This design was run with modified .lib files in place of the original ASAP7 PDK's. Gate delays, capacitances and power were changed (see the excerpt below), so these are not the results of the original ASAP7. The PDK's .lef, .gds and wire RC files are unchanged.

[src/rtl/demux_dist.sv]
// demux_dist: distributes one input word per cycle to NCH registered output channels.
// Round-robin mode and the rr_ptr register are compiled in only with DEMUX_DIST_RR_EN.
module demux_dist #(
  parameter int WIDTH = 7,
  parameter int NCH = 2,
  localparam int SELW = (NCH > 1) ? $clog2(NCH) : 1
) (
  input  logic                 clk,
  input  logic                 rst_n,
  input  logic [WIDTH-1:0]     in_data,
  input  logic                 in_valid,
  output logic                 in_ready,
  input  logic [SELW-1:0]      sel,
  input  logic                 mode,
  output logic [NCH*WIDTH-1:0] out_data,
  output logic [NCH-1:0]       out_valid,
  input  logic [NCH-1:0]       out_ready,
  output logic                 sel_err
);
  logic [NCH-1:0][WIDTH-1:0] data_q, data_d, data_vis;
  logic [NCH-1:0] full_q, full_d, hit;
  logic [SELW-1:0] tgt;
  logic sel_mode, acc, sel_err_q, sel_err_d;
`ifdef DEMUX_DIST_RR_EN
  logic [SELW-1:0] rr_q, rr_d;
  assign sel_mode = ~mode;
  assign tgt = mode ? rr_q : sel;
  assign rr_d = (mode && acc) ? ((32'(rr_q) == NCH - 1) ? '0 : rr_q + SELW'(1)) : rr_q;
  always_ff @(posedge clk or negedge rst_n)
    if (!rst_n) rr_q <= '0;
    else rr_q <= rr_d;
`else
  logic unused_mode;
  assign unused_mode = mode;
  assign sel_mode = 1'b1;
  assign tgt = sel;
`endif
  // An out-of-range target matches no channel, so in_ready falls to 0 naturally.
  always_comb begin
    hit = '0;
    full_d = full_q;
    data_d = data_q;
    data_vis = '0;
    for (int k = 0; k < NCH; k++) hit[k] = 32'(tgt) == k;
    in_ready = rst_n && |(hit & (~full_q | out_ready));
    acc = in_valid && in_ready;
    for (int k = 0; k < NCH; k++) begin
      full_d[k] = (acc && hit[k]) || (full_q[k] && !out_ready[k]);
      data_d[k] = (acc && hit[k]) ? in_data : data_q[k];
      data_vis[k] = full_q[k] ? data_q[k] : '0;
    end
    sel_err_d = in_valid && sel_mode && (32'(sel) >= NCH);
  end
  always_ff @(posedge clk or negedge rst_n)
    if (!rst_n) begin
      full_q <= '0;
      data_q <= '0;
      sel_err_q <= 1'b0;
    end else begin
      full_q <= full_d;
      data_q <= data_d;
      sel_err_q <= sel_err_d;
    end
  assign out_data = data_vis;
  assign out_valid = full_q;
  assign sel_err = sel_err_q;
endmodule

[config.mk]
export PLATFORM = asap7
export DESIGN_NAME = demux_dist
export DESIGN_NICKNAME = d
export VERILOG_FILES = /design/src/rtl/demux_dist.sv
export SDC_FILE = /design/constraint.sdc
export NUM_CORES = 1
export LEC_CHECK = 0
export ABC_AREA = 1
export BUFFER_PORTS_ARGS = -buffer_cell BUFx3_ASAP7_75t_R
export CORE_UTILIZATION = 56
export CORNER = TC
export DETAILED_ROUTE_END_ITERATION = 10
export GPL_ROUTABILITY_DRIVEN = 0
export PLACE_DENSITY_LB_ADDON = 0.08
export SLEW_MARGIN = 20
export SYNTH_ARGS = -nofsm -noshare
export SYNTH_HDL_FRONTEND = slang
export SYNTH_SLANG_ARGS = --single-unit
export TC_NLDM_LIB_FILES = /design/modified/asap7sc7p5t_AO_RVT_TT_nldm_211120.lib /design/modified/asap7sc7p5t_INVBUF_RVT_TT_nldm_220122.lib /design/modified/asap7sc7p5t_OA_RVT_TT_nldm_211120.lib /design/modified/asap7sc7p5t_SIMPLE_RVT_TT_nldm_211120.lib /design/modified/asap7sc7p5t_SEQ_RVT_TT_nldm_220123.lib
[constraint.sdc]
# times in ps, capacitances in fF
create_clock -name clk -period 531 [get_ports clk]
set_input_delay 106.2 -clock clk [delete_from_list [all_inputs] [get_ports clk]]
set_output_delay 106.2 -clock clk [all_outputs]
set_load 2 [all_outputs]
[asap7_excerpts/config.mk]
# Some lines of asap7/config.mk
# The design's config.mk overrides what is set with ?=.
export DONT_USE_CELLS          = *x1p*_ASAP7* *xp*_ASAP7*
export DONT_USE_CELLS          += SDF* ICG*
export MIN_ROUTING_LAYER       ?= M2
export MIN_CLK_ROUTING_LAYER   ?= M4
export MAX_ROUTING_LAYER       ?= M7
[asap7_excerpts/tech.lef]
# Some lines of asap7/lef/asap7_tech_1x_201209.lef
LAYER M1
  TYPE ROUTING ;
  DIRECTION VERTICAL ;
  PITCH 0.036 ;
  WIDTH 0.018 ;
END M1
LAYER M2
  TYPE ROUTING ;
  DIRECTION HORIZONTAL ;
  WIDTH 0.018 ;
  PITCH 0.045 0.036 ;
END M2
LAYER M3
  TYPE ROUTING ;
  DIRECTION VERTICAL ;
  PITCH 0.036 ;
  WIDTH 0.018 ;
END M3
LAYER M4
  TYPE ROUTING ;
  DIRECTION HORIZONTAL ;
  PITCH 0.048 ;
  WIDTH 0.024 ;
END M4
LAYER M5
  TYPE ROUTING ;
  DIRECTION VERTICAL ;
  PITCH 0.048 ;
  WIDTH 0.024 ;
END M5
LAYER M6
  TYPE ROUTING ;
  DIRECTION HORIZONTAL ;
  PITCH 0.064 ;
  WIDTH 0.032 ;
END M6
LAYER M7
  TYPE ROUTING ;
  DIRECTION VERTICAL ;
  PITCH 0.064 ;
  WIDTH 0.032 ;
  TYPE ROUTING ;
  DIRECTION VERTICAL ;
END M7
# Some lines of asap7/lef/asap7sc7p5t_28_R_1x_220121a.lef
SITE asap7sc7p5t
  CLASS CORE ;
  SIZE 0.054 BY 0.270 ;
END asap7sc7p5t
[asap7_excerpts/setRC.tcl]
# Some lines of asap7/setRC.tcl
# Resistance in kohm and capacitance in fF, per um of wire. Final timing uses extracted values instead.
set_layer_rc -layer M2 -resistance 4.62311E-02 -capacitance 1.84542E-01
set_layer_rc -layer M3 -resistance 3.63251E-02 -capacitance 1.53955E-01
set_layer_rc -layer M4 -resistance 2.03083E-02 -capacitance 1.89434E-01
set_layer_rc -layer M5 -resistance 1.93005E-02 -capacitance 1.71593E-01
set_layer_rc -layer M6 -resistance 1.18619E-02 -capacitance 1.76146E-01
set_layer_rc -layer M7 -resistance 1.25311E-02 -capacitance 1.47030E-01
set_wire_rc -signal -resistance 3.23151E-02 -capacitance 1.73323E-01
set_wire_rc -clock -resistance 5.13971E-02 -capacitance 1.44549E-01
[asap7_excerpts/modified/cells.lib]
/* Modified .lib (not the original ASAP7 values) */
/* Excerpt of the modified library that the flow read. It holds, for a selection of cell families,
   the type with the most instances after synthesis (run 1). It also covers part of the worst setup
   path after synthesis (run 1). Delay tables are given for some arcs of that path, cut to the rows
   and columns near its slews and loads. Of an arc's conditions, only those that set its delay on
   the path are kept. The other tables are samples, cut to their first index points. All files have
   the units and conditions of the first. Other cells, attributes and tables are omitted. */
/* /design/modified/asap7sc7p5t_AO_RVT_TT_nldm_211120.lib (modified) */
library (asap7sc7p5t_AO_RVT_TT_nldm_211120) {
  delay_model : table_lookup;
  capacitive_load_unit (1,ff);
  leakage_power_unit : "1pW";
  time_unit : "1ps";
  voltage_unit : "1V";
  nom_voltage : 0.7;
  lu_table_template (delay_template_7x7_x1) {
    variable_1 : input_net_transition;
    variable_2 : total_output_net_capacitance;
  }
  power_lut_template (power_template_7x7_x1) {
    variable_1 : input_transition_time;
    variable_2 : total_output_net_capacitance;
  }
  cell (AOI21x1_ASAP7_75t_R) {
    area : 0.11664;
    leakage_power () {
      value : 322.476;
    }
    pin (Y) {
      direction : output;
      function : "(!A1 * !B) + (!A2 * !B)";
      max_capacitance : 23.04;
      timing () {
        related_pin : "A2";
        timing_sense : negative_unate;
        timing_type : combinational;
        cell_rise (delay_template_7x7_x1) {
          index_1 ("10, 20");
          index_2 ("2.88, 5.76, 11.52");
          values ( \
            "19.6948, 30.6535, 52.486", \
            "22.3609, 33.3148, 55.1442" \
          );
        }
      }
      internal_power () {
        related_pin : "B";
        when : "(!A1 * !A2)";
        rise_power (power_template_7x7_x1) {
          index_1 ("5, 10");
          index_2 ("0.36, 0.72, 1.44");
          values ( \
            "0.329754, 0.334885, 0.341146", \
            "0.322286, 0.328667, 0.334441" \
          );
        }
      }
    }
    pin (A1) {
      direction : input;
      capacitance : 1.30165;
    }
    pin (A2) {
      direction : input;
      capacitance : 1.12705;
    }
    pin (B) {
      direction : input;
      capacitance : 1.32721;
    }
  }
}
/* /design/modified/asap7sc7p5t_INVBUF_RVT_TT_nldm_220122.lib (modified) */
library (asap7sc7p5t_INVBUF_RVT_TT_nldm_211120) {
  lu_table_template (delay_template_7x7_x1) {
    variable_1 : input_net_transition;
    variable_2 : total_output_net_capacitance;
  }
  cell (BUFx12f_ASAP7_75t_R) {
    area : 0.26244;
    leakage_power () {
      value : 1923.58;
    }
    pin (Y) {
      direction : output;
      function : "A";
      max_capacitance : 368.64;
    }
    pin (A) {
      direction : input;
      capacitance : 2.69431;
    }
  }
  cell (BUFx6f_ASAP7_75t_R) {
    area : 0.1458;
    pin (Y) {
      direction : output;
      function : "A";
      max_capacitance : 184.32;
      timing () {
        related_pin : "A";
        timing_sense : positive_unate;
        timing_type : combinational;
        cell_fall (delay_template_7x7_x1) {
          index_1 ("5, 10, 20");
          index_2 ("5.76, 11.52");
          values ( \
            "17.3801, 20.9895", \
            "19.1388, 22.7555", \
            "22.5397, 26.1568" \
          );
        }
      }
    }
    pin (A) {
      direction : input;
      capacitance : 1.3833;
    }
  }
  cell (INVx1_ASAP7_75t_R) {
    area : 0.04374;
    leakage_power () {
      value : 132.501;
    }
    pin (Y) {
      direction : output;
      function : "!A";
      max_capacitance : 46.08;
    }
    pin (A) {
      direction : input;
      capacitance : 0.582732;
    }
  }
  cell (INVx4_ASAP7_75t_R) {
    area : 0.08748;
    pin (Y) {
      direction : output;
      function : "!A";
      max_capacitance : 184.32;
      timing () {
        related_pin : "A";
        timing_sense : negative_unate;
        timing_type : combinational;
        cell_rise (delay_template_7x7_x1) {
          index_1 ("10, 20, 40");
          index_2 ("5.76, 11.52, 23.04");
          values ( \
            "9.49418, 14.3208, 24.0262", \
            "12.5577, 17.6085, 27.3005", \
            "16.9735, 23.544, 33.6738" \
          );
        }
      }
    }
    pin (A) {
      direction : input;
      capacitance : 2.19626;
    }
  }
}
/* /design/modified/asap7sc7p5t_OA_RVT_TT_nldm_211120.lib (modified) */
library (asap7sc7p5t_OA_RVT_TT_nldm_211120) {
  lu_table_template (delay_template_7x7_x1) {
    variable_1 : input_net_transition;
    variable_2 : total_output_net_capacitance;
  }
  cell (OAI21x1_ASAP7_75t_R) {
    area : 0.11664;
    leakage_power () {
      value : 275.967;
    }
    pin (Y) {
      direction : output;
      function : "(!A1 * !A2) + (!B)";
      max_capacitance : 46.08;
      timing () {
        related_pin : "B";
        timing_sense : negative_unate;
        timing_type : combinational;
        when : "(!A1 * A2)";
        cell_fall (delay_template_7x7_x1) {
          index_1 ("5, 10, 20, 40");
          index_2 ("0.72, 1.44");
          values ( \
            "7.48697, 9.45936", \
            "8.93202, 10.8131", \
            "11.3004, 13.6557", \
            "14.5404, 17.6936" \
          );
        }
      }
    }
    pin (A1) {
      direction : input;
      capacitance : 1.35713;
    }
    pin (A2) {
      direction : input;
      capacitance : 1.16205;
    }
    pin (B) {
      direction : input;
      capacitance : 1.52584;
    }
  }
}
/* /design/modified/asap7sc7p5t_SIMPLE_RVT_TT_nldm_211120.lib (modified) */
library (asap7sc7p5t_SIMPLE_RVT_TT_nldm_211120) {
  lu_table_template (delay_template_7x7_x1) {
    variable_1 : input_net_transition;
    variable_2 : total_output_net_capacitance;
  }
  power_lut_template (power_template_7x7_x1) {
    variable_1 : input_transition_time;
    variable_2 : total_output_net_capacitance;
  }
  cell (AND4x1_ASAP7_75t_R) {
    area : 0.10206;
    leakage_power () {
      value : 209.13;
    }
    pin (Y) {
      direction : output;
      function : "(A * B * C * D)";
      max_capacitance : 46.08;
      timing () {
        related_pin : "A";
        timing_sense : positive_unate;
        timing_type : combinational;
        cell_rise (delay_template_7x7_x1) {
          index_1 ("5, 10, 20");
          index_2 ("0.72, 1.44");
          values ( \
            "19.548, 22.6098", \
            "20.3858, 23.4738", \
            "22.3254, 25.384" \
          );
        }
      }
    }
    pin (A) {
      direction : input;
      capacitance : 0.820576;
    }
    pin (B) {
      direction : input;
      capacitance : 0.762479;
    }
    pin (C) {
      direction : input;
      capacitance : 0.75804;
    }
    pin (D) {
      direction : input;
      capacitance : 0.783535;
    }
  }
  cell (NOR2x1_ASAP7_75t_R) {
    area : 0.08748;
    leakage_power () {
      value : 107.502;
    }
    pin (Y) {
      direction : output;
      function : "(!A * !B)";
      max_capacitance : 46.08;
      timing () {
        related_pin : "A";
        timing_sense : negative_unate;
        timing_type : combinational;
        cell_rise (delay_template_7x7_x1) {
          index_1 ("5, 10");
          index_2 ("0.72, 1.44, 2.88");
          values ( \
            "8.45149, 11.0064, 16.0395", \
            "9.82071, 12.3957, 17.455" \
          );
        }
      }
      internal_power () {
        related_pin : "B";
        rise_power (power_template_7x7_x1) {
          index_1 ("5, 10");
          index_2 ("0.72, 1.44");
          values ( \
            "0.200711, 0.204645", \
            "0.194348, 0.200401" \
          );
        }
      }
    }
    pin (A) {
      direction : input;
      capacitance : 1.22166;
    }
    pin (B) {
      direction : input;
      capacitance : 1.24096;
    }
  }
  cell (OR3x1_ASAP7_75t_R) {
    area : 0.08748;
    leakage_power () {
      value : 243.015;
    }
    pin (Y) {
      direction : output;
      function : "(A) + (B) + (C)";
      max_capacitance : 46.08;
      timing () {
        related_pin : "A";
        timing_sense : positive_unate;
        timing_type : combinational;
        cell_rise (delay_template_7x7_x1) {
          index_1 ("5, 10, 20");
          index_2 ("0.72, 1.44, 2.88");
          values ( \
            "10.6438, 13.092, 17.7446", \
            "11.9843, 14.4279, 19.0878", \
            "14.2843, 16.7338, 21.3989" \
          );
        }
      }
    }
    pin (A) {
      direction : input;
      capacitance : 0.757132;
    }
    pin (B) {
      direction : input;
      capacitance : 0.707919;
    }
    pin (C) {
      direction : input;
      capacitance : 0.708285;
    }
  }
  cell (TIEHIx1_ASAP7_75t_R) {
    area : 0.04374;
    leakage_power () {
      value : 1.33279;
    }
    pin (H) {
      direction : output;
      function : "1";
    }
  }
}
/* /design/modified/asap7sc7p5t_SEQ_RVT_TT_nldm_220123.lib (modified) */
library (asap7sc7p5t_SEQ_RVT_TT_nldm_220123) {
  lu_table_template (delay_template_7x7) {
    variable_1 : input_net_transition;
    variable_2 : total_output_net_capacitance;
  }
  power_lut_template (passive_power_template_7x1) {
    variable_1 : input_transition_time;
  }
  cell (DFFASRHQNx1_ASAP7_75t_R) {
    area : 0.37908;
    leakage_power () {
      value : 458.802;
    }
    pin (QN) {
      direction : output;
      function : "IQN";
      max_capacitance : 46.08;
      timing () {
        related_pin : "CLK";
        timing_sense : non_unate;
        timing_type : rising_edge;
        cell_rise (delay_template_7x7) {
          index_1 ("5, 10, 20");
          index_2 ("0.72, 1.44");
          values ( \
            "38.4645, 42.3544", \
            "39.758, 43.6467", \
            "42.2746, 46.1762" \
          );
        }
      }
    }
    pin (CLK) {
      direction : input;
      capacitance : 0.555479;
      internal_power () {
        when : "(!D * !RESETN * !SETN * !QN)";
        rise_power (passive_power_template_7x1) {
          index_1 ("5, 10, 20");
          values ( \
            "0.210941, 0.208645, 0.20479" \
          );
        }
      }
    }
    pin (D) {
      direction : input;
      capacitance : 0.674015;
    }
    pin (RESETN) {
      direction : input;
      capacitance : 0.887748;
    }
    pin (SETN) {
      direction : input;
      capacitance : 1.29534;
    }
    ff (IQN,IQNN) {
      clear : "!SETN";
      clocked_on : "CLK";
      next_state : "!D";
      preset : "!RESETN";
    }
  }
}
The following results are with the modified .lib, not the original.
=== Cells and area after synthesis (run 1), for the excerpt's cell types ===
{| class="wikitable"
|+ Cells by type
! cell type !! count !! area (um2)
|-
| NOR2x1 || 29 || 2.537
|-
| INVx1 || 17 || 0.744
|-
| DFFASRHQNx1 || 16 || 6.065
|-
| AOI21x1 || 9 || 1.050
|-
| AND4x1 || 7 || 0.714
|-
| BUFx12f || 2 || 0.525
|-
| OAI21x1 || 2 || 0.233
|-
| BUFx6f || 1 || 0.146
|-
| INVx4 || 1 || 0.087
|-
| OR3x1 || 1 || 0.087
|-
| TIEHIx1 || 1 || 0.044
|-
| types not in the excerpt (10) || 19 || 1.720
|-
| total || 105 || 13.953
|}

=== Slew, load and delay along the worst setup path after synthesis (run 1) ===
Ideal clock, no wire load.

* Kind: input to output
* Input arrival: 106.2 ps

{| class="wikitable"
|+ Arcs
! cell type !! pins !! edge in and out !! input slew (ps) !! fanout !! load capacitance (fF) !! arc delay (ps)
|-
| BUFx6f || A -> Y || fall -> fall || 0.0 || 6 || 7.14 || 16.5
|-
| INVx4 || A -> Y || fall -> rise || 12.3 || 7 || 5.95 || 10.4
|-
| OAI21x1 || B -> Y || rise -> fall || 13.5 || 1 || 1.13 || 10.9
|-
| AOI21x1 || A2 -> Y || fall -> rise || 13.0 || 8 || 7.73 || 38.9
|}

* Data arrival time: 182.9 ps
* Required time: 424.8 ps
* Setup slack: 241.9 ps

The following results are with the modified .lib, not the original.
==> results.md, run 1 <==
- Final wirelength: 239 um
- Worst hold slack: 56.7 ps
- Vias in the first global route: 971
- Reg2reg start: out_valid[1]$_DFF_PN0_
- Part of the cycle the worst path needs: 65.3%
- Reg clk slew, reported paths: 28 ps
- Worst reg2reg path depth: 5
- Critical Path RT: 425 ps
- Switching pwr: 0.0372 mW
- Setup TNS: 0 ps
- Worst Hold Depth: 3
- Worst slew pin tran: 104 ps
- Max-slew violation count: 0
- Leakage: 23.5 nW
- Mean Syn Cell Area: 0.133 um^2
- Via density per instance: 5.24
- Max_slew headroom: 67.6%
- Fin area: 17.3 um^2
- Max Fclk: 2.88 GHz
- Compound-cell area share of the yosys netlist: 15.2%
- Run status: complete, no violations
- Seq/Total Area, Yosys: 43.5%
- Worst vdd ir: 2.25 mV
- RSZ-0062 raised after global routing: no
- Int Pwr: 0.0527 mW
- GRT overflow: 0
- Reg-to-reg slack, setup: 295 ps
- Post-synthesis adder-cell area fraction: 0%
- DRT Pass-1 Iters: 4
- Worst-path fanout max: 18
- Root buf cell: BUFx2
- Post-synth cell types: 21
- Die height: 6.99 um
- Largest net degree at the start of global routing: 19
- HP Start: data_q[0]$_DFFE_PN0P_
- Remaining DRCs: 0
- Core area: 23.9 um^2
- H-tree depth: 1
- DRT iter0 DRCs: 9
- CP most frequent cell: BUFx3
- Post-CTS Setup Bufs: 0
- CTS tree: done
- # IOs: 32
- Total global-route track usage: 6.59%
- Avg WL per Cell: 1.33 um
- Crit path from: rst_n
- Hold-fix buffers, CTS: 0
- Via count: 943
- Worst skew pair latency: 43 ps
- Cell count after placement: 177
- Post-DRT Antenna Nets: 0
- Row count: 18
- Mapped Cells: 105
- Final setup fails: 0
- Hold Crit Endpoint: data_q[0]$_DFFE_PN0P_
- Sw frac: 41.4%
- Clock buffer depth: 2
- Clk sinks: 16
- CTS-repair resized insts: 0
- Layout area overhead: 24.0%
- Initial Util: 58.4%
- Filler cells: 159
- Largest family of logic cells by synthesized area: simple AND/OR/NAND/NOR gates
- Hpwl dp: 189 um
- Cts bufs inserted: 3
- DP Area: 17.1 um^2
- Clk network pwr share: 20.2%
- Fin crit period: 347 ps
- Cell area power density: 5200 mW/mm^2
- Critical path arrival: 241 ps
- Die width: 6.99 um
- Synth Warn #: 1
- Crit-path cells: BUFx3 > INVx1 > AOI21x1 > BUFx3
- Setup CP Type: in2out
- Die area: 48.9 um^2
- N_diodes: 0
- Hold Vio Cnt, Final: 0
- Max stage delay cell, worst path: AOI21x1
- Xor/xnor share of the synthesized area: 0%
- Mapped cell area: 14.0 um^2
- CP Capture Type: primary output
- Sequential power share: 43.2%
- Skew final: 3.07 ps
- Flops & latches, synth: 16
- Final Net Count: 160
- Share of post-route cells with drive strength above 1: 27.1%
- First-pass GRT wire length: 407 um
- Max-cap violations: 0
- Port Buffer Count: 29
- R2R Path End: data_q[5]$_DFFE_PN0P_
- Simple-Gate Fraction of Synth Area: 26.4%
- Layout Cells excl Fill: 180
- Worst setup SP type: input pin
- Crit-path max cell delay: 42 ps
- Hold Path Class: reg2reg
- Tot Pwr: 0.0900 mW
- Logic pwr share: 36.6%
state kept, by name, indices dropped and copies added, names as in the netlist:
signal     flops
data_q        14
out_valid      2
cells by family after synthesis:
logic type	after synthesis
buf+inv	27
other cells	2
flops	16
compound gates	20
simple gates	40
placed cells by master (no fill, tap or decap), types with 2 or more instances in the layout:
cell	netlist	final
AND4x1	7	7
AO21x1	6	6
AO21x2	3	3
AOI21x1	9	9
BUFx2	2	3
BUFx3	2	29
DFFASRHQNx1	16	16
INVx1	17	17
NOR2x1	29	29
OAI21x1	2	2
TIEHIx1	1	16
worst max-delay path: cells and delay by family:
kind	cells	cell delay (ps)
buffers and inverters	3	89
AO/OA/AOI/OAI	1	42
area by class of cell:
type | instances | area, um^2 | share of cell area (%)
sequential | 16 | 6.07 | 35.0
clock buffer | 3 | 0.219 | 1.26
tie | 17 | 0.744 | 4.30
inverter | 19 | 0.889 | 5.14
timing repair buffer | 29 | 2.54 | 14.7
multi-input combinational | 60 | 5.80 | 33.5
tap | 36 | 1.05 | 6.07
power groups by stage:
stage / logic (mW) / registers [mW] / clock network [mW]
6_report: 0.0329 / 0.0389 / 0.0182
5_1_grt: 0.0346 / 0.0394 / 0.0200
4_1_cts: 0.0331 / 0.0390 / 0.0186
3_5_place_dp: 0.0330 / 0.0397 / 0
3_3_place_gp: 0.0325 / 0.0394 / 0
2_1_floorplan: 0.0273 / 0.0374 / 0
stage by stage:
step | setup slack (ps) | util (%)
2_1_floorplan | 242 | -
3_3_place_gp | 186 | 71.6
3_5_place_dp | 184 | 71.6
4_1_cts | 184 | 72.5
5_1_grt | 176 | 72.5
6_report | 184 | 72.5
per-layer routing:
metal | wire (um) | global-route usage [%]
M2 | 75 | 12.0
M3 | 124 | 13.6
M4 | 22 | 2.86
M5 | 16 | 3.88
M6 | 0 | 0
M7 | 0 | 0
worst max path at each step:
stage                     to  slack (ps)  depth (start not counted)
finish              in_ready         184                          4
global placement    in_ready         186                          4
CTS                 in_ready         184                          4
global route        in_ready         176                          4
detailed placement  in_ready         184                          4
floorplan           in_ready         242                          4
cell usage after synthesis (all sizes together):
master | number | share of area (%)
AND3 | 1 | 0.63
AND4 | 8 | 6.0
AO21 | 9 | 6.0
AOI21 | 9 | 7.5
BUF | 8 | 7.9
DFFASRHQN | 16 | 43
INV | 19 | 6.4
NOR2 | 30 | 19
OAI21 | 2 | 1.7
OR3 | 1 | 0.63
TIEHI | 1 | 0.31
TIELO | 1 | 0.31
Note: power is estimated with default switching activity, not from simulation.
==> run 2: changes to the inputs <==
Settings changed: ABC_AREA 1 to 0, CORE_UTILIZATION 56 to 50.
Clock period 531 ps to 359 ps, I/O delays scaled along.
The following results are with the modified .lib, not the original.
==> results.md, run 2 <==
- Run status: complete, no violations
- Max-slew violation count: 0 (unchanged)
- Filler cells: 129 (-19%)
- Simple-Gate Fraction of Synth Area: 16.4% (-10 points)
- Final Net Count: 139 (-13%)
- Worst slew pin tran: 95.2 ps (-8.38 ps)
- Commonest cells after routing, fill and taps aside: BUFx3 (29), DFFASRHQNx1 (16), TIEHIx1 (16)
- M3 wire length: 120 um (-3.2%)
- Clk sinks: 16 (unchanged)
- Leakage: 24.3 nW (+3.5%)
- CTS tree: done
- First-pass GRT wire length: 375 um (-7.9%)
- Vias in the first global route: 848 (-13%)
- Synth Warn #: 1 (unchanged)
- CP Capture Type: primary output
- Reg clk slew, reported paths: 32 ps (+4 ps)
- Hpwl dp: 185 um (-1.8%)
- Worst vdd ir: 3.24 mV (+44%)
- Critical path arrival: 196 ps (-44 ps)
- Critical Path RT: 287 ps (-138 ps)
- Cts bufs inserted: 3 (unchanged)
- Hold Path Class: in2async
- RSZ-0062 raised after global routing: no
- Max_slew headroom: 70.3% (+2.6 points)
- # IOs: 32 (unchanged)
- Total global-route track usage: 5.99% (-0.60 points)
- H-tree depth: 1 (unchanged)
- Xor/xnor share of the synthesized area: 0% (unchanged)
- Layout Cells excl Fill: 160 (-11%)
- DP Area: 16.2 um^2 (-5.3%)
- Async SR Flop Fraction: 100% (unchanged)
- Worst-path fanout max: 11 (-7)
- Largest cells by area after synthesis: DFFASRHQNx1 (48%), AOI21x1 (11%), AO21x2 (9.7%), NOR2x1 (9.7%), BUFx6f (3.5%)
- Max reg flops: 14 (unchanged)
- Predominant post-synthesis flop cell: DFFASRHQNx1
- Initial Util: 52.2% (-6.3 points)
- Hold Vio Cnt, Final: 0 (unchanged)
- Root buf cell: BUFx2
- Mean Syn Cell Area: 0.154 um^2 (+16%)
- Worst slack, placed: 94.2 ps (-90.0 ps)
- Worst skew pair latency: 43 ps (about the same)
- Mapped cell area: 12.6 um^2 (-9.7%)
- CTS-repair resized insts: 0 (unchanged)
- Largest family of logic cells by synthesized area: compound AO/OA/AOI/OAI gates
- Layout area overhead: 30.7%
- M2 WL: 80 um (+6.7%)
- Cell count after placement: 156 (-12%)
- Via density per instance: 5.41 (+3.2%)
- Share of post-route cells with drive strength above 1: 43.5% (+16 points)
- Port Buffer Count: 29 (unchanged)
- Commonest non-fill, non-tap cell in the layout: BUFx3
- Setup TNS: 0 ps (unchanged)
- Seq/Total Area, Yosys: 48.1% (+4.7 points)
- Synth top area share: 48.1% (+4.7 points)
- Post-synthesis adder-cell area fraction: 0% (unchanged)
- Worst setup SP type: flip-flop
- Fin crit period: 268 ps
- DRT Pass-1 Iters: 3 (-1)
- N_diodes: 0 (unchanged)
- Post-DRT Antenna Nets: 0 (unchanged)
- Synth area leader: DFFASRHQNx1
- Reg with most FFs: data_q
- Core area: 24.1 um^2 (+1.1%)
- Die width: 7.02 um (+0.40%)
- Setup CP Type: reg2out
- DRT iter0 DRCs: 10 (+1)
- Row count: 18 (unchanged)
- Post-CTS Setup Bufs: 0 (unchanged)
- Fin area: 16.5 um^2 (-4.9%)
- Part of the cycle the worst path needs: 74.7%
- Cell area power density: 8130 mW/mm^2 (+56%)
- Via count: 865 (-8.3%)
- Cell with the most instances after synthesis: DFFASRHQNx1
- Flops & latches, synth: 16 (unchanged)
- Compound-cell area share of the yosys netlist: 27.5% (+12 points)
- Final setup fails: 0 (unchanged)
- Avg WL per Cell: 1.44 um (+8.7%)
- WL M4: 16 um (-27%)
- Die area: 49.3 um^2 (+0.80%)
- Clock buffer depth: 2 (unchanged)
- Remaining DRCs: 0 (unchanged)
- Mapped Cells: 82 (-22%)
- Final wirelength: 231 um (-3.3%)
- Hold-fix buffers, CTS: 0 (unchanged)
- Post-synth cell types: 18 (-14%)
- Fin worst setup slack: 91.0 ps (-93.2 ps)
- GRT overflow: 0 (unchanged)
- Die height: 7.02 um (+0.40%)
- Largest net degree at the start of global routing: 20 (+1)
- Max Fclk: 3.73 GHz
- Skew final: 2.46 ps (-0.606 ps)
- Max-cap violations: 0 (unchanged)
- Top cells by count, synth: DFFASRHQNx1 (16), NOR2x1 (14), AO21x2 (12), AOI21x1 (12), INVx1 (4)
==> run 2: changes by cell type after synthesis, moves of 3 or more <==
cell     before  now
AND4x1        7    0
AO21x1        6    2
AO21x2        3   12
AOI21x1       9   12
INVx1        17    4
NOR2x1       29   14
==> run 2: path summary, 6_finish.rpt <==
path | startpoint | endpoint | slack, ps | depth (start not counted)
worst max-delay path | out_valid[0]$_DFF_PN0_ | in_ready | 91 | 3
worst min-delay path | rst_n | data_q[7]$_DFFE_PN0P_ | 31 | 1
worst max register to register | out_valid[0]$_DFF_PN0_ | data_q[0]$_DFFE_PN0P_ | 146 | 3
worst min register to register | data_q[7]$_DFFE_PN0P_ | data_q[7]$_DFFE_PN0P_ | 63 | 2
max in group asynchronous | rst_n | data_q[4]$_DFFE_PN0P_ | 308 | 1
min in group clk | out_ready[1] | out_valid[1]$_DFF_PN0_ | 36 | 2
==> run 2: cells by family (layout without fill, tap and decap cells) <==
logic type      after synthesis  count (layout)
buf+inv                      11              38
compound gates               32              32
flops                        16              16
other cells                   2              17
simple gates                 21              21
==> run 2: critical path, stage by stage (launching register included) <==
cell and delay (ps):
DFFASRHQNx1 85, OR3x1 35, AND3x1 13, BUFx3 18
==> run 2: through the flow <==
step / hold WS, ps / util [%] / total power, mW
2_1_floorplan: 55.9 / - / 0.0926
3_3_place_gp: 64.7 / 67.0 / 0.105
3_5_place_dp: 65.0 / 67.0 / 0.106
4_1_cts: 32.8 / 68.2 / 0.134
5_1_grt: 31.8 / 68.2 / 0.139
6_report: 31.0 / 68.2 / 0.134
==> run 2: report_power, final <==
part	total, mW	leakage [nW]	internal, mW	switching [mW]
Sequential	0.0569	4.37	0.0442	0.0127
Clock	0.0295	0.613	0.0103	0.0192
Combinational	0.0473	19.3	0.0266	0.0207
Total	0.134	24.3	0.0812	0.0526
==> run 2: final cells by class <==
type	instances	area [um^2]	area share [%]
well taps	36	1.05	6.38
clock buffers	3	0.219	1.33
tie cells	17	0.744	4.52
inverters	5	0.248	1.51
repair buffers	29	2.54	15.4
multi-input cells	53	5.54	33.7
flip-flops and latches	16	6.07	36.8
clock inverters	1	0.0583	0.354
==> run 2: routing by layer <==
| layer | vias up | GRT usage, % | part of all wire (%) |
|---|---|---|---|
| M7 | - | 0 | 0 |
| M2 | 462 | 11.8 | 35 |
| M6 | 0 | 0 | 0 |
| M4 | 20 | 2.44 | 6.9 |
| M3 | 47 | 12.4 | 52 |
| M5 | 0 | 2.84 | 5.6 |
| M1 | 336 | - | - |
==> run 3: changes to the inputs <==
Settings changed: ABC_AREA 0 to 1, CORE_UTILIZATION 50 to 47.
Clock period 359 ps to 220 ps, I/O delays scaled along.
The following results are with the modified .lib, not the original.
==> results.md, run 3 (synthesis gave the netlist of run 1 again) <==
- Run status: complete, no violations
- RSZ-0062 raised after global routing: yes
- # IOs: 32 (unchanged)
- N_diodes: 0 (unchanged)
- Tot Pwr: 0.222 mW (+66%)
- DRT Pass-1 Iters: 2 (-1)
- Critical Path RT: 176 ps (-111 ps)
- Final wirelength: 248 um (+7.4%)
- Leakage: 25.6 nW (+5.1%)
- Total global-route track usage: 5.72% (-0.27 points)
- CP Capture Type: primary output
- Max_slew headroom: 76.3% (+6.1 points)
- Max-slew violation count: 0 (unchanged)
- Remaining DRCs: 0 (unchanged)
- Port Buffer Count: 29 (unchanged)
- Worst skew pair latency: 43 ps (about the same)
- Sequential power share: 40.7% (-1.9 points)
- Max Fclk: 4.64 GHz
- Worst setup SP type: flip-flop
- Final Net Count: 167 (+20%)
- GRT overflow: 0 (unchanged)
- Clock buffer depth: 2 (unchanged)
- Largest net degree at the start of global routing: 16 (-20%)
- Register area: 6.07 um^2 (unchanged)
- First-pass GRT wire length: 422 um (+13%)
- Fin crit period: 216 ps
- Part of the cycle the worst path needs: 98.0%
- Worst slack, placed: 27.4 ps (-66.9 ps)
- M2 Track Usage GR: 11.6% (-0.16 points)
- Via density per instance: 5.22 (-3.4%)
- Setup CP Type: reg2out
- Final setup fails: 0 (unchanged)
- Logic pwr share: 39.3% (+3.9 points)
- Avg WL per Cell: 1.31 um (-9.1%)
- Max reg flops: 14 (unchanged)
- Reg clk slew, reported paths: 28 ps (-3 ps)
- WL M4: 18 um (+13%)
- Layout area overhead: 29.0%
- Hold-fix buffers, CTS: 0 (unchanged)
- Filler cells: 180 (+40%)
- Max-cap violations: 0 (unchanged)
- Die area: 55.5 um^2 (+13%)
- Worst vdd ir: 6.92 mV (+110%)
- M4 Usage GRT: 2.32% (-0.12 points)
- CTS tree: done
- Multi-input gate area: 5.80 um^2 (+4.7%)
- Commonest cells after routing, fill and taps aside: BUFx3 (35), NOR2x1 (29), INVx1 (17)
- DRT iter0 DRCs: 2 (-8)
- Fin worst setup slack: 4.32 ps (-86.7 ps)
- Int Pwr: 0.131 mW (+61%)
- H-tree depth: 1 (unchanged)
- M2 WL: 92 um (+15%)
- Switching pwr: 0.0908 mW (+73%)
- Initial Util: 50.4% (-1.8 points)
- Layout Cells excl Fill: 189 (+18%)
- Cell count after placement: 186 (+19%)
- Post-CTS Setup Bufs: 0 (unchanged)
- Root buf cell: BUFx2
- Share of post-route cells with drive strength above 1: 30.5% (-13 points)
- Clk network pwr share: 19.9% (-2.2 points)
- GRT Max-Usage Layer: M2
- Die height: 7.45 um (+6.1%)
- Skew final: 3.24 ps (+0.778 ps)
- Clk sinks: 16 (unchanged)
- Worst slew pin tran: 75.8 ps (-19.4 ps)
- CTS-repair resized insts: 0 (unchanged)
- M3 wire length: 122 um (+1.7%)
- Sw frac: 40.9% (+1.6 points)
- Die width: 7.45 um (+6.1%)
- Hold Vio Cnt, Final: 0 (unchanged)
- Cts bufs inserted: 3 (unchanged)
- Via count: 987 (+14%)
- Commonest non-fill, non-tap cell in the layout: BUFx3
- Vias in the first global route: 1021 (+20%)
- Worst-path fanout max: 4 (-7)
- Row count: 19 (+1)
- Hpwl dp: 204 um (+9.8%)
- Reg with most FFs: data_q
- Post-DRT Antenna Nets: 0 (unchanged)
- M3 Usage GRT: 11.4% (-0.95 points)
- Cell area power density: 12300 mW/mm^2 (+52%)
- Critical path arrival: 172 ps (-25 ps)
- Hold Path Class: in2async
- Core area: 27.7 um^2 (+15%)
## run 3: layout make-up
type | instances | area share, %
Clock buffer | 3 | 1.21
Inverter | 19 | 4.94
Multi-Input combinational cell | 60 | 32.2
Sequential cell | 16 | 33.7
Tap cell | 38 | 6.15
Tie cell | 17 | 4.13
Timing Repair Buffer | 36 | 17.7
## run 3: final timing paths
path	from	end	slack [ps]	cells past startpoint
max	out_valid[1]$_DFF_PN0_	out_data[11]	4	3
min	rst_n	data_q[12]$_DFFE_PN0P_	14	2
max reg2reg	out_valid[1]$_DFF_PN0_	data_q[5]$_DFFE_PN0P_	25	5
min reg2reg	data_q[2]$_DFFE_PN0P_	data_q[2]$_DFFE_PN0P_	56	3
max in group asynchronous	rst_n	data_q[6]$_DFFE_PN0P_	190	2
min in group clk	in_data[3]	data_q[10]$_DFFE_PN0P_	21	2
## run 3: routing by layer
metal / share of wire, % / vias to the layer above
M6: 0 / 0
M1: - / 399
M7: 0 / -
M2: 37 / 520
M3: 49 / 48
M5: 6.0 / 0
M4: 7.3 / 20
## run 3: power groups by stage
| stage | clock, mW | combinational (mW) | sequential [mW] |
|---|---|---|---|
| 3_5_place_dp | 0 | 0.0875 | 0.0922 |
| 5_1_grt | 0.0471 | 0.0917 | 0.0914 |
| 3_3_place_gp | 0 | 0.0868 | 0.0917 |
| 2_1_floorplan | 0 | 0.0660 | 0.0902 |
| 4_1_cts | 0.0454 | 0.0878 | 0.0904 |
| 6_report | 0.0442 | 0.0872 | 0.0903 |
## run 3: worst max-delay path: stages, from the launching register on
cell and delay, ps:
DFFASRHQNx1 65, BUFx3 32, NOR2x1 12, BUFx3 19
## run 3: per-stage QoR
step	setup TNS (ps)	hold WS (ps)	area, um^2	util [%]
2_1_floorplan	0	28.1	14.6	-
3_3_place_gp	0	57.6	17.8	64.1
3_5_place_dp	0	57.5	17.8	64.1
4_1_cts	0	13.4	18.0	64.9
5_1_grt	-8.05	12.4	18.0	65.0
6_report	0	13.7	18.0	65.0
